`config.mk`:
```
export PLATFORM = asap7
export DESIGN_NAME = interrupt_source_control
export DESIGN_NICKNAME = d
export VERILOG_FILES = /design/src/rtl/interrupt_source_control.sv
export SDC_FILE = /design/constraint.sdc
export NUM_CORES = 1
export LEC_CHECK = 0
export BUFFER_PORTS_ARGS = -buffer_cell BUFx2_ASAP7_75t_R
export CAP_MARGIN = 20
export CORE_MARGIN = 1.5
export CORE_UTILIZATION = 54
export CORNER = WC
export CTS_BUF_LIST = BUFx16f_ASAP7_75t_R
export DETAILED_ROUTE_END_ITERATION = 8
export PLACE_DENSITY = 0.86
export SYNTH_ARGS = -nofsm -noshare
export SYNTH_HDL_FRONTEND = slang
export SYNTH_SLANG_ARGS = --single-unit
```
`constraint.sdc`:
```
# times in ps, capacitances in fF
create_clock -name phi2 -period 362 [get_ports phi2]
set_input_delay 72.4 -clock phi2 [delete_from_list [all_inputs] [get_ports phi2]]
set_output_delay 72.4 -clock phi2 [all_outputs]
set_load 3 [all_outputs]
```
`src/rtl/interrupt_source_control.sv`:
```
// Interrupt and reset sequencer for a 6502C core: IRQ/NMI status registers,
// NMI pulse shaping and a stretched reset line.
module interrupt_source_control #(
    parameter int unsigned RES_CYCLES = 6,
    parameter int unsigned NMI_PULSE  = 2
) (
    input  logic       phi2,
    input  logic       rstAll_L,
    input  logic       cs,
    input  logic       nRW,
    input  logic [1:0] addr,
    input  logic [7:0] dataIn,
    output logic [7:0] dataOut,
    input  logic [7:0] irqSrc,
    input  logic [1:0] nmiSrc,
    input  logic       resetReq,
    output logic       NMI_L,
    output logic       IRQ_L,
    output logic       RES_L
);

    localparam logic [3:0] RES_LOAD = 4'(RES_CYCLES);
    localparam logic [1:0] NMI_LOAD = 2'(NMI_PULSE - 1);

    typedef enum logic [1:0] {NMI_IDLE, NMI_LOW, NMI_GAP} nmi_state_t;
    typedef enum logic {RES_HOLD, RES_RUN} res_state_t;

    nmi_state_t nmi_state_q, nmi_state_d;
    res_state_t res_state_q, res_state_d;
    logic [1:0] nmi_cnt_q, nmi_cnt_d;
    logic       nmi_pend_q, nmi_pend_d;
    logic [3:0] res_cnt_q, res_cnt_d;
    logic [7:0] irqen_q, irqen_d;
    logic [7:0] irqst_q, irqst_d;
    logic [1:0] nmien_q, nmien_d;
    logic [1:0] nmist_q, nmist_d;
    logic [7:0] irq_dly_q;
    logic [1:0] nmi_dly_q;
    logic [7:0] data_out_q, data_out_d;
    logic       irq_l_q, irq_l_d;

    logic       wr_irqen, wr_irqclr, wr_nmien, wr_nmires, rd_en;
    logic       hold_now, hold_next;
    logic [7:0] irq_set;
    logic [1:0] nmi_set;
    logic       nmi_trig;

    assign wr_irqen  = cs && !nRW && (addr == 2'd0);
    assign wr_irqclr = cs && !nRW && (addr == 2'd1);
    assign wr_nmien  = cs && !nRW && (addr == 2'd2);
    assign wr_nmires = cs && !nRW && (addr == 2'd3);
    assign rd_en     = cs && nRW;

    assign hold_now  = (res_state_q == RES_HOLD);
    assign hold_next = (res_state_d == RES_HOLD);

    // Edges are qualified by the enable in force before this cycle's write.
    assign irq_set  = irqSrc & ~irq_dly_q & irqen_q;
    assign nmi_set  = nmiSrc & ~nmi_dly_q & nmien_q;
    assign nmi_trig = |nmi_set;

    // Reset sequencer next state
    always_comb begin
        res_state_d = res_state_q;
        res_cnt_d   = res_cnt_q;
        if (res_state_q == RES_HOLD) begin
            if (resetReq) begin
                res_cnt_d = RES_LOAD;
            end else if (res_cnt_q <= 4'd1) begin
                res_state_d = RES_RUN;
                res_cnt_d   = 4'd0;
            end else begin
                res_cnt_d = res_cnt_q - 4'd1;
            end
        end else if (resetReq) begin
            res_state_d = RES_HOLD;
            res_cnt_d   = RES_LOAD;
        end
    end

    // Register file; enables stay cleared for as long as reset is (or is about to be) held
    always_comb begin
        irqen_d = hold_next ? 8'h00 : (wr_irqen ? dataIn : irqen_q);
        nmien_d = hold_next ? 2'b00 : (wr_nmien ? dataIn[1:0] : nmien_q);

        irqst_d = irqst_q;
        if (wr_irqclr) begin
            irqst_d = irqst_d & ~dataIn;
        end
        irqst_d = (irqst_d | irq_set) & irqen_d;

        nmist_d = (wr_nmires ? 2'b00 : nmist_q) | nmi_set;

        irq_l_d = ~|(irqst_q & irqen_q);

        data_out_d = 8'h00;
        if (rd_en) begin
            case (addr)
                2'd0:    data_out_d = irqst_q;
                2'd2:    data_out_d = {6'b0, nmist_q};
                default: data_out_d = 8'h00;
            endcase
        end
    end

    // NMI pulse FSM next state; at most one pulse waits in nmi_pend_q
    always_comb begin
        nmi_state_d = nmi_state_q;
        nmi_cnt_d   = nmi_cnt_q;
        nmi_pend_d  = nmi_pend_q | nmi_trig;
        case (nmi_state_q)
            NMI_IDLE: begin
                if (nmi_pend_q) begin
                    nmi_state_d = NMI_LOW;
                    nmi_cnt_d   = NMI_LOAD;
                    nmi_pend_d  = 1'b0;
                end
            end
            NMI_LOW: begin
                if (nmi_cnt_q == 2'd0) begin
                    nmi_state_d = NMI_GAP;
                end else begin
                    nmi_cnt_d = nmi_cnt_q - 2'd1;
                end
            end
            NMI_GAP: begin
                if (nmi_pend_q) begin
                    nmi_state_d = NMI_LOW;
                    nmi_cnt_d   = NMI_LOAD;
                    nmi_pend_d  = 1'b0;
                end else begin
                    nmi_state_d = NMI_IDLE;
                end
            end
            default: begin
                nmi_state_d = NMI_IDLE;
                nmi_pend_d  = 1'b0;
            end
        endcase
        if (hold_now) begin
            nmi_state_d = NMI_IDLE;
            nmi_cnt_d   = 2'd0;
            nmi_pend_d  = 1'b0;
        end
    end

    // Output decode; the core sees no interrupts while its reset line is low
    always_comb begin
        RES_L   = (res_state_q == RES_RUN);
        NMI_L   = !RES_L || (nmi_state_q != NMI_LOW);
        IRQ_L   = !RES_L || irq_l_q;
        dataOut = data_out_q;
    end

    always_ff @(posedge phi2) begin
        if (!rstAll_L) begin
            res_state_q <= RES_HOLD;
            res_cnt_q   <= RES_LOAD;
            nmi_state_q <= NMI_IDLE;
            nmi_cnt_q   <= 2'd0;
            nmi_pend_q  <= 1'b0;
            irqen_q     <= 8'h00;
            irqst_q     <= 8'h00;
            nmien_q     <= 2'b00;
            nmist_q     <= 2'b00;
            irq_dly_q   <= irqSrc;
            nmi_dly_q   <= nmiSrc;
            data_out_q  <= 8'h00;
            irq_l_q     <= 1'b1;
        end else begin
            res_state_q <= res_state_d;
            res_cnt_q   <= res_cnt_d;
            nmi_state_q <= nmi_state_d;
            nmi_cnt_q   <= nmi_cnt_d;
            nmi_pend_q  <= nmi_pend_d;
            irqen_q     <= irqen_d;
            irqst_q     <= irqst_d;
            nmien_q     <= nmien_d;
            nmist_q     <= nmist_d;
            irq_dly_q   <= irqSrc;
            nmi_dly_q   <= nmiSrc;
            data_out_q  <= data_out_d;
            irq_l_q     <= irq_l_d;
        end
    end

endmodule

```
Yosys cells after proc, flatten, opt, wreduce, memory -nomap -nowiden
Cells that the tools add are included.
{ "word_totals": {"n_memories": 0, "latch_bits": 0, "input_bits": 25, "output_inout_bits": 11, "wordCells": 84, "ram_bits": 0, "mem_bits_ro": 0, "ff_bits": 49} }
{ "op_classes": {"mul": 0, "div_mod_pow": 0, "reduce_logical": 23, "shift": 0, "eq_ne": 11, "order_cmp": 1, "bitwise": 13, "n_addsub": 2, "muxes": 21} }
{ "op_table": {"columns": ["operator", "count"], "rows": [
  ["AND 8 bit", 5],
  ["two-way mux 8 bit", 3],
  ["two-way mux 4 bit", 4],
  ["inverter 8 bit", 2],
  ["one-hot mux 8 bit (2 select lines)", 1],
  ["two-way mux 2 bit", 4],
  ["inequality test 2 bit (second input constant)", 4],
  ["OR 8 bit", 1],
  ["AND reduction 2 bit", 4],
  ["OR reduction 8 bit", 1],
  ["== test 2 bit (second input constant)", 3],
  ["logical AND 1 bit", 6],
  ["zero test 2 bit", 3],
  ["two-way mux 1 bit", 6],
  ["one-hot mux 2 bit (3 select lines)", 1],
  ["AND 2 bit", 2],
  ["== test 2 x 1 -> 1 bit (second input constant)", 2],
  ["less-or-equal comparator 4 x 1 -> 1 bit (second input constant)", 1],
  ["inequality test 2 x 1 -> 1 bit (second input constant)", 2],
  ["one-hot mux 2 bit (2 select lines)", 1],
  ["OR reduction 2 bit", 2],
  ["subtractor 4 x 1 -> 4 bit (second input constant)", 1],
  ["zero test 1 bit", 3],
  ["AND reduction 3 bit", 1],
  ["other kinds (7)", 8]
]} }

Depth between registers and ports, before layout
Gate-level depths: netlist of run 1.
{ "depth": {"depth_word": 7, "depth_mapped": 6, "depth_no_buf": 4} }

Least setup slack after synthesis of run 1
Ideal clock, no wire load.
{ "synth_timing": {"path_kind": "register to register", "from": "reg res_cnt_q[2]", "to": "reg irqst_q[1]", "n_path_buf": 2, "stages_incl_launch_ff": 7, "setup_slack_ps": 23.9, "arrival_time_ps": 309.9, "t_required_ps": 333.8, "setup_time_ps": 28.2, "path_cell_list": "DFFHQNx1 -> AND3x1 -> OA211x2 -> BUFx6f -> OA211x2 -> BUFx6f -> OA21x2"} }
{ "synth_via": {"elab_chain_cells": 6} }
{ "synth_lines": {"columns": ["element", "line_no", "source"], "rows": [
  ["start: declaration", "32", "logic [3:0] res_cnt_q, res_cnt_d;"],
  ["start signal: assignment", "172", "res_cnt_q <= res_cnt_d;"],
  ["less-or-equal comparator 4 x 1 -> 1 bit", "69", "end else if (res_cnt_q <= 4'd1) begin"],
  ["two-way mux 1 bit", "69", null],
  ["two-way mux 1 bit", "67", "if (resetReq) begin"],
  ["two-way mux 1 bit", "66", "if (res_state_q == RES_HOLD) begin"],
  ["two-way mux 8 bit", "83", "irqen_d = hold_next ? 8'h00 : (wr_irqen ? dataIn : irqen_q);"],
  ["AND 8 bit", "90", "irqst_d = (irqst_d | irq_set) & irqen_d;"],
  ["end signal: assignment", "177", "irqst_q <= irqst_d;"],
  ["end: declaration", "34", "logic [7:0] irqst_q, irqst_d;"]
]} }
No other way between the ends.
A chain may end at the register's enable or synchronous reset.

Worst setup path after layout of run 1
{ "layout_timing": {"from": "reg res_state_q, in the netlist RES_L", "to": "out NMI_L"} }
{ "layout_via": {"elab_chain_cells": 2} }
{ "layout_lines": {"columns": ["element", "line_no", "source"], "rows": [
  ["start: declaration", "29", "res_state_t res_state_q, res_state_d;"],
  ["start signal: assignment", "171", "res_state_q <= res_state_d;"],
  ["zero test 1 bit", "150", "NMI_L = !RES_L || (nmi_state_q != NMI_LOW);"],
  ["logical OR 1 bit", "150", null],
  ["end: declaration", "17", "output logic NMI_L,"]
]} }
No other way between the ends.

==> reports/metrics.yaml, run 1 <==
avgViaCountPerCell: 6.26
ir_worst_vdd_v: 0.00248
status: "finished, final reports clean"
drt_iter0_markers: 25
die_area_sq_um: 105
fin_worst_skew_ps: 2.74
start_kind: "flip-flop"
setup_tns_ps: 0
dp_hpwl_um: 351
antennaDiodeCount: 0
cts.sinks: 49
io-pin-count: 36
grt_overflow: 0
hold_violations: 0
synth-seq-cells: 49
ant_nets: 0
hold_path_class: "in -> reg"
synth_top_area_frac: 0.506
cts_setup_buffers: 0
cp-end-kind: "output pin"
layout_common_cells: "DFFHQNx1, BUFx2, INVx1"
power_switching_w: 0.0000511
netlist.top_cell.by_area: "DFFHQNx1"
crit_fanout: 5
grt_pass1_wl_um: 727
p_leak_nw: 411
area_growth_pct: 15.4
die_x_um: 10.2
avgSynthCellArea_sq_um: 0.141
slew_headroom: 0.573
hold-path-cell-count: 1
path_class: "reg -> out"
start_util: 0.560
r2r_cells: 4
cts_buffer_depth: 2
grt_pass1_vias: 1670
grt_use_total: 0.0555
cp_cell_sequence: "OR3x1, BUFx2"
vias: 1779
fin_crit_sh: 0.914
fp.dieH_um: 10.2
drv_slew: 0
max_slew.worst_pin.slew_ps: 137
routabilityCongestion: 0.498
synth.distinct_cells: 25
cts_root_buf: "BUFx16f"
finish.instance_area_sq_um: 32.6
htreeDepth: 2
cts.repair.resized: 0
timing.fmax_ghz: 3.02
yosys_warnings: 1
numCtsBuffers: 5
fin_crit_ps: 331
power.density_mw_per_mm2: 7980
path_buf_inv: 1
maxCapViolations: 0
clock_latency_ps: 55
fill_cells: 268
crit_required_ps: 290
setup_viol_count_final: 0
avgRoutedWirePerCell_um: 1.56
netlist_area_sq_um: 28.2
swShare: 0.197
cts.reportedPaths.clkPinSlew_ps: 16
seqPwrFrac: 0.495
cts_tree: "done"
yosysSeqAreaShare: 0.506
hold_buffers: 0
port-buffer-count: 35
drive_gt1_frac: 0.349
final_common_cell: "DFFHQNx1"
critPathTopFamily: "flip-flops"
syn_inst: 201
clockPowerShare: 0.463
critical_path_arrival_ps: 258
rsz0062_at_grt: "false"
p_comb_frac: 0.042
drc: 0
dr.pass1.iters: 4
nets: 257
wl_um: 444
synthTopCellsByArea: "DFFHQNx1, OA211x2, OA21x2"
crit_path_top_delay_cell: "DFFHQNx1"
p_int_w: 0.000209
synth_fp_nets: 226
row_count: 26
grt_max_degree: 15
core_sq_um: 50.4
place_area_sq_um: 30.9
max_stage_delay_ps: 108
cp.depth: 2
==> layout make-up <==
| cell class | count | area (sq um) | share of cell area |
|---|---|---|---|
| multi-input combinational | 105 | 10.7 | 0.330 |
| sequential | 49 | 14.3 | 0.438 |
| inverter | 31 | 1.40 | 0.0429 |
| tap | 52 | 1.52 | 0.0465 |
| timing repair buffer | 40 | 2.92 | 0.0894 |
| clock inverter | 2 | 0.131 | 0.00403 |
| clock buffer | 5 | 1.60 | 0.0492 |
==> power groups by stage <==
| stage | Combinational [W] | Clock (W) | Sequential [W] |
|---|---|---|---|
| floorplan | 0.00000523 | 0 | 0.000132 |
| global placement | 0.0000107 | 0 | 0.000132 |
| detailed placement | 0.0000108 | 0 | 0.000132 |
| CTS | 0.0000108 | 0.000121 | 0.000129 |
| global route | 0.0000114 | 0.000126 | 0.000129 |
| finish | 0.0000108 | 0.000120 | 0.000129 |
==> sequential cells by signal (all words and copies together) (netlist names) <==
register,count
dataOut,8
irq_dly_q,8
irqen_q,8
irqst_q,8
res_cnt_q,4
nmi_cnt_q,2
nmi_dly_q,2
nmi_state_q,2
nmien_q,2
nmist_q,2
RES_L,1
irq_l_q,1
nmi_pend_q,1
==> layer usage <==
metal | vias up | track usage | wire [um]
M7 | - | 0 | 0
M6 | 0 | 0 | 0
M5 | 0 | 0.0182 | 22
M4 | 26 | 0.0322 | 47
M3 | 97 | 0.101 | 196
M2 | 917 | 0.121 | 177
M1 | 739 | - | -
==> worst paths after layout <==
kind / startpoint / end / slack (ps)
worst min-delay path: nmiSrc[1] / nmi_dly_q[1] / 23
worst max-delay path: RES_L / NMI_L / 31
worst min register to register: irqst_q[6] / dataOut[6] / 95
worst max register to register: RES_L / irqst_q[7] / 47
==> through the flow <==
step           setup WS, ps  std cells   util  total power, W  hold WS (ps)
6_report               31.2        284  0.647        0.000260          22.7
5_1_grt                21.8        284  0.647        0.000266          19.9
4_1_cts                29.5        284  0.647        0.000261          22.2
3_5_place_dp           38.9        277  0.612        0.000143          83.2
3_3_place_gp           41.9        277  0.612        0.000143          83.1
2_1_floorplan          23.9        201      -        0.000137          56.4
==> cell families after synthesis <==
logic type | Yosys count | share of synthesized area
simple gates | 59 | 0.196
buf+inv | 47 | 0.114
compound gates | 46 | 0.185
flops | 49 | 0.506
==> cells in the mapped netlist <==
cell and number:
OR4x1 2, NOR2x1 11, BUFx4f 1, OA211x2 13, INVx4 1, INVx1 30, OAI21x1 2, BUFx2 6
AND5x1 1, OR5x1 8, OR2x2 1, DFFHQNx1 49, AO21x1 4, AOI21x1 8, AND3x1 14, NAND2x1 8
OA21x2 14, AND2x2 4, OR3x1 6, AND4x1 3, AOI211x1 1, BUFx3 1, OAI22x1 4, AND4x2 1
BUFx6f 8
No activity file was read; power rests on OpenSTA's default activity.
==> inputs of run 2 (changes only) <==
--- a/config.mk
+++ b/config.mk
@@ -5,6 +5,7 @@
 export SDC_FILE = /design/constraint.sdc
 export NUM_CORES = 1
 export LEC_CHECK = 0
+export ABC_AREA = 1
 export BUFFER_PORTS_ARGS = -buffer_cell BUFx2_ASAP7_75t_R
 export CAP_MARGIN = 20
 export CORE_MARGIN = 1.5
@@ -12,7 +13,7 @@
 export CORNER = WC
 export CTS_BUF_LIST = BUFx16f_ASAP7_75t_R
 export DETAILED_ROUTE_END_ITERATION = 8
-export PLACE_DENSITY = 0.86
+export PLACE_DENSITY = 0.85
 export SYNTH_ARGS = -nofsm -noshare
 export SYNTH_HDL_FRONTEND = slang
 export SYNTH_SLANG_ARGS = --single-unit
==> run 2 against run 1 <==
  * Maximum frequency down 4.6%
  * Synthesized cell count up 22%
  * Area after synthesis up 19%
==> reports/metrics.yaml, run 2 <==
drive_gt1_frac: 0.301
layoutNonFillerInstCount: 342
rsz0062_at_grt: "false"
cts.repair.resized: 0
yosysMostFrequentCell: "DFFHQNx1"
yosysSeqAreaShare: 0.425
synth_common_cells: "DFFHQNx1, INVx1, AOI21x1"
yosys_warnings: 1
ir_worst_vdd_v: 0.00284
crit_start: "RES_L"
setup_viol_count_final: 0
fp.dieH_um: 10.9
finish.instance_area_sq_um: 39.0
area_growth_pct: 16.1
path_buf_inv: 2
drc: 0
maxCapViolations: 0
place_area_sq_um: 37.0
dr_wl_m4_um: 32
grt_use_total: 0.0542
synth_comb_area_leader: "simple AND/OR/NAND/NOR gates"
multiInputGateArea_sq_um: 15.3
layout_common_cells: "DFFHQNx1, INVx1, BUFx2"
hold_path_class: "in -> reg"
nets: 310
cp-end-kind: "output pin"
critical_path_arrival_ps: 274
crit_path_top_delay_cell: "DFFHQNx1"
drv_slew: 0
avgViaCountPerCell: 5.86
synth_fp_nets: 271
clock_latency_ps: 57
synth_xor_area_frac: 0.00477
drt_iter0_markers: 8
dr.pass1.iters: 2
start_util: 0.567
wl_m2_um: 199
grt_pass1_wl_um: 840
avgSynthCellArea_sq_um: 0.137
fin_worst_skew_ps: 3.87
timing.fmax_ghz: 2.88
ant_nets: 0
htreeDepth: 2
syn_inst: 246
grt_overflow: 0
synth.distinct_cells: 28
routabilityCongestion: 0.506
synth_async_sr_flop_share: 0
yosys.area_share.simple: 0.271
grt_pass1_vias: 1883
fin_crit_ps: 347
die_x_um: 10.9
synth_compound_gate_area_share: 0.181
synthAdderAreaFrac: 0
cts_setup_buffers: 0
core_sq_um: 59.2
cts.sinks: 49
p_total_w: 0.000284
final-seq-area_sq_um: 14.3
slew_headroom: 0.489
r2r_cells: 5
final_common_cell: "DFFHQNx1"
numCtsBuffers: 5
cts_buffer_depth: 2
critPathTopFamily: "flip-flops"
crit_fanout: 7
wl_um: 514
hold_buffers: 0
cp.depth: 3
cts.reportedPaths.clkPinSlew_ps: 18
antennaDiodeCount: 0
crit_required_ps: 290
grt_max_degree: 19
setup_tns_ps: 0
max_slew.worst_pin.slew_ps: 163
path_class: "reg -> out"
row_count: 28
r2r-end: "irqst_q[7]"
reg2reg_slack_ps: 59
hold_violations: 0
dp_cells: 334
r2r-start: "res_cnt_q[1]"
synthTopCellsByArea: "DFFHQNx1, AOI21x1, INVx1"
cts_root_buf: "BUFx16f"
cts_tree: "done"
netlist.top_cell.by_area: "DFFHQNx1"
start_kind: "flip-flop"
cp_cell_sequence: "INVx5, NAND2x1, BUFx2"
wl_m3_um: 248
fill_cells: 288
ys.flop_type: "DFFHQNx1"
io-pin-count: 36
power.density_mw_per_mm2: 7270
worstSetupEndpoint: "NMI_L"
port-buffer-count: 35
die_area_sq_um: 119
synth-seq-cells: 49
fin_crit_sh: 0.958
p_leak_nw: 459
max_stage_delay_ps: 122
dp_hpwl_um: 411
vias: 2004
synth_top_area_frac: 0.425
avgRoutedWirePerCell_um: 1.50
netlist_area_sq_um: 33.6
status: "finished, final reports clean"
[run 2: cell types whose count changed in the layout (fill, tap and decap cells not counted), moves of 9 or more]
cell / change
AOI21x1: +19
INVx1: +15
INVx2: +12
NAND3x1: +9
NOR2x2: +11
OA211x2: -13
OA21x2: -12
OAI21x1: +11
[run 2: final cells by class]
class,instances,area share
clock inverters,2,0.00336
flip-flops and latches,49,0.366
inverters,60,0.0751
clock buffers,6,0.0493
multi-input cells,131,0.393
well taps,56,0.0419
repair buffers,38,0.0714
[run 2: power by group]
part	switching (W)	internal [W]	leakage [nW]
Sequential	0.000000984	0.000128	132
Clock	0.0000468	0.0000906	44.2
Combinational	0.0000111	0.00000582	283
[run 2: logic make-up after synthesis]
group | Yosys count
AOI/OAI and AO/OA | 52
xor gates and xnor gates | 1
buffers and inverters | 66
DFF | 49
and+or+nand+nor | 78
[run 2: worst min path at each step]
stage	from	to	cells after the start
2_1_floorplan	irqSrc[0]	irq_dly_q[0]	0
6_report	irqSrc[3]	irq_dly_q[3]	1
5_1_grt	irqSrc[3]	irq_dly_q[3]	1
3_3_place_gp	nmi_cnt_q[0]	nmi_cnt_q[0]	1
3_5_place_dp	nmi_cnt_q[0]	nmi_cnt_q[0]	1
4_1_cts	irqSrc[3]	irq_dly_q[3]	1
[run 2: metrics by stage]
stage / worst slack, ps / hold slack [ps] / util
3_5_place_dp: 40.2 / 82.4 / 0.624
5_1_grt: 4.41 / 20.7 / 0.659
2_1_floorplan: 93.8 / 56.4 / -
3_3_place_gp: 45.9 / 81.2 / 0.624
6_report: 15.4 / 20.9 / 0.659
4_1_cts: 14.1 / 21.7 / 0.659
[run 2: per-layer routing]
metal,up-vias,track usage,share of wire
M7,-,0,0
M6,0,0,0
M5,0,0.0268,0.064
M4,29,0.0196,0.062
M3,73,0.107,0.48
M2,1050,0.111,0.39
M1,852,-,-
==> inputs of run 3 (changes only) <==
--- a/config.mk
+++ b/config.mk
@@ -9,11 +9,12 @@
 export BUFFER_PORTS_ARGS = -buffer_cell BUFx2_ASAP7_75t_R
 export CAP_MARGIN = 20
 export CORE_MARGIN = 1.5
-export CORE_UTILIZATION = 54
+export CORE_UTILIZATION = 50
 export CORNER = WC
 export CTS_BUF_LIST = BUFx16f_ASAP7_75t_R
 export DETAILED_ROUTE_END_ITERATION = 8
-export PLACE_DENSITY = 0.85
+export PLACE_DENSITY = 0.8
+export SETUP_SLACK_MARGIN = 5.0
 export SYNTH_ARGS = -nofsm -noshare
 export SYNTH_HDL_FRONTEND = slang
 export SYNTH_SLANG_ARGS = --single-unit
==> run 3 against run 2 <==
  * Die area grew 5.8%
  * Total power shrank 5.2%
  * Critical path depth grew 1
  * Combinational power is essentially flat
  * Register-to-register slack is essentially flat
  * Via count grew 0.20%
  * Sequential power is essentially flat
  * Sequential cell count is the same
  * Sequential share of layout area grew 0.30 points
  * Core utilization shrank 5.2 points
  * Clock skew shrank 0.27 ps
  * Routed wire length grew 3.1%
  * Largest cell class unchanged
==> reports/metrics.yaml, run 3 (synthesis results as in run 2) <==
p_leak_nw: 451
maxCapViolations: 0
critical_path_arrival_ps: 271
fin_crit_sh: 0.949
rsz0062_at_grt: "false"
postLayoutCoreUtil: 0.607
grt_max_degree: 19
drc: 0
crit_fanout: 4
grt_pass1_vias: 1959
grtUsagem2: 0.129
avgViaCountPerCell: 5.85
dr.pass1.iters: 2
max_slew.worst_pin.slew_ps: 164
path_class: "reg -> out"
fin_crit_ps: 344
grt_pass1_wl_um: 909
htreeDepth: 2
io-pin-count: 36
setup_viol_count_final: 0
nets: 309
crit_path_top_delay_cell: "DFFHQNx1"
routabilityCongestion: 0.517
cts_tree: "done"
cts_buffer_depth: 2
cp-end-kind: "output pin"
hold_buffers: 0
drt_iter0_markers: 34
final_common_cell: "DFFHQNx1"
core_sq_um: 63.8
start_util: 0.526
crit_required_ps: 290
grt_use_total: 0.0566
cts_setup_buffers: 0
max_stage_delay_ps: 83
drive_gt1_frac: 0.302
power.density_mw_per_mm2: 6940
dp_cells: 335
die_x_um: 11.2
timing.fmax_ghz: 2.91
clock_latency_ps: 56
grt_overflow: 0
fin_worst_skew_ps: 3.60
grt_use_m4: 0.0223
ant_nets: 0
fill_cells: 346
fp.dieH_um: 11.2
numCtsBuffers: 5
row_count: 29
cts.reportedPaths.clkPinSlew_ps: 18
setup_tns_ps: 0
cts_root_buf: "BUFx16f"
m3_usage: 0.104
layout_common_cells: "DFFHQNx1, INVx1, BUFx2"
die_area_sq_um: 125
vias: 2008
area_growth_pct: 15.3
grt_busiest_layer: "M2"
cts.sinks: 49
antennaDiodeCount: 0
start_kind: "flip-flop"
hold_path_class: "in -> reg"
wl_um: 530
port-buffer-count: 35
hold_violations: 0
layoutNonFillerInstCount: 343
cp_cell_sequence: "INVx1, AND2x2, NAND2x1, BUFx2"
ir_worst_vdd_v: 0.00245
slew_headroom: 0.486
drv_slew: 0
dp_hpwl_um: 412
avgRoutedWirePerCell_um: 1.55
status: "finished, final reports clean"
==> run 3: cell count changes in the layout (fill, tap and decap cells not counted), sizes merged <==
| cell | previous run | this run |
|---|---|---|
| BUF | 44 | 42 |
| INV | 62 | 63 |
==> run 3: critical path: cells and delay by family, from the launching register on <==
family,cells,cell delay [ps]
flip-flops,1,83
AND/OR/NAND/NOR,2,63
buffers and inverters,2,69
==> run 3: worst paths after layout <==
check	startpoint	to	slack (ps)	depth (start not counted)
setup / recovery	nmi_state_q[0]	NMI_L	18	4
hold / removal	irqSrc[1]	irq_dly_q[1]	21	1
setup reg to reg	res_cnt_q[1]	nmien_q[1]	59	5
hold reg to reg	nmi_cnt_q[0]	nmi_cnt_q[0]	84	1
==> run 3: what timing repair did <==
action / in CTS / in global routing
hold endpoints to repair: 0 / 0
gates resized for setup: 0 / 1
setup endpoints to repair: 0 / 2
==> run 3: final cells by class <==
type	instances	area (sq um)	share of cell area
Sequential cell	49	14.3	0.369
Timing Repair Buffer	37	2.71	0.0700
Clock inverter	3	0.175	0.00452
Clock buffer	5	1.60	0.0414
Tap cell	58	1.69	0.0437
Inverter	60	2.93	0.0756
Multi-Input combinational cell	131	15.3	0.396
==> run 3: layer usage <==
layer / part of all wire / routed length (um)
M7: 0 / 0
M6: 0 / 0
M5: 0.043 / 23
M4: 0.077 / 41
M3: 0.47 / 249
M2: 0.41 / 215
==> run 3: power by group <==
part / switching, W / internal, W / leakage [nW]
clock: 0.0000464 / 0.0000762 / 37.5
combinational: 0.0000111 / 0.00000572 / 282
sequential: 0.000000981 / 0.000128 / 132
total: 0.0000585 / 0.000210 / 451
==> run 3: stage by stage <==
step	power [W]	area [sq um]	setup WS, ps	hold slack [ps]
6_report	0.000269	38.7	18.3	21.5
4_1_cts	0.000270	38.7	11.6	21.3
3_5_place_dp	0.000149	36.9	41.2	83.3
2_1_floorplan	0.000145	33.6	93.8	56.4
5_1_grt	0.000275	38.7	5.43	19.3
3_3_place_gp	0.000149	36.9	44.7	82.8
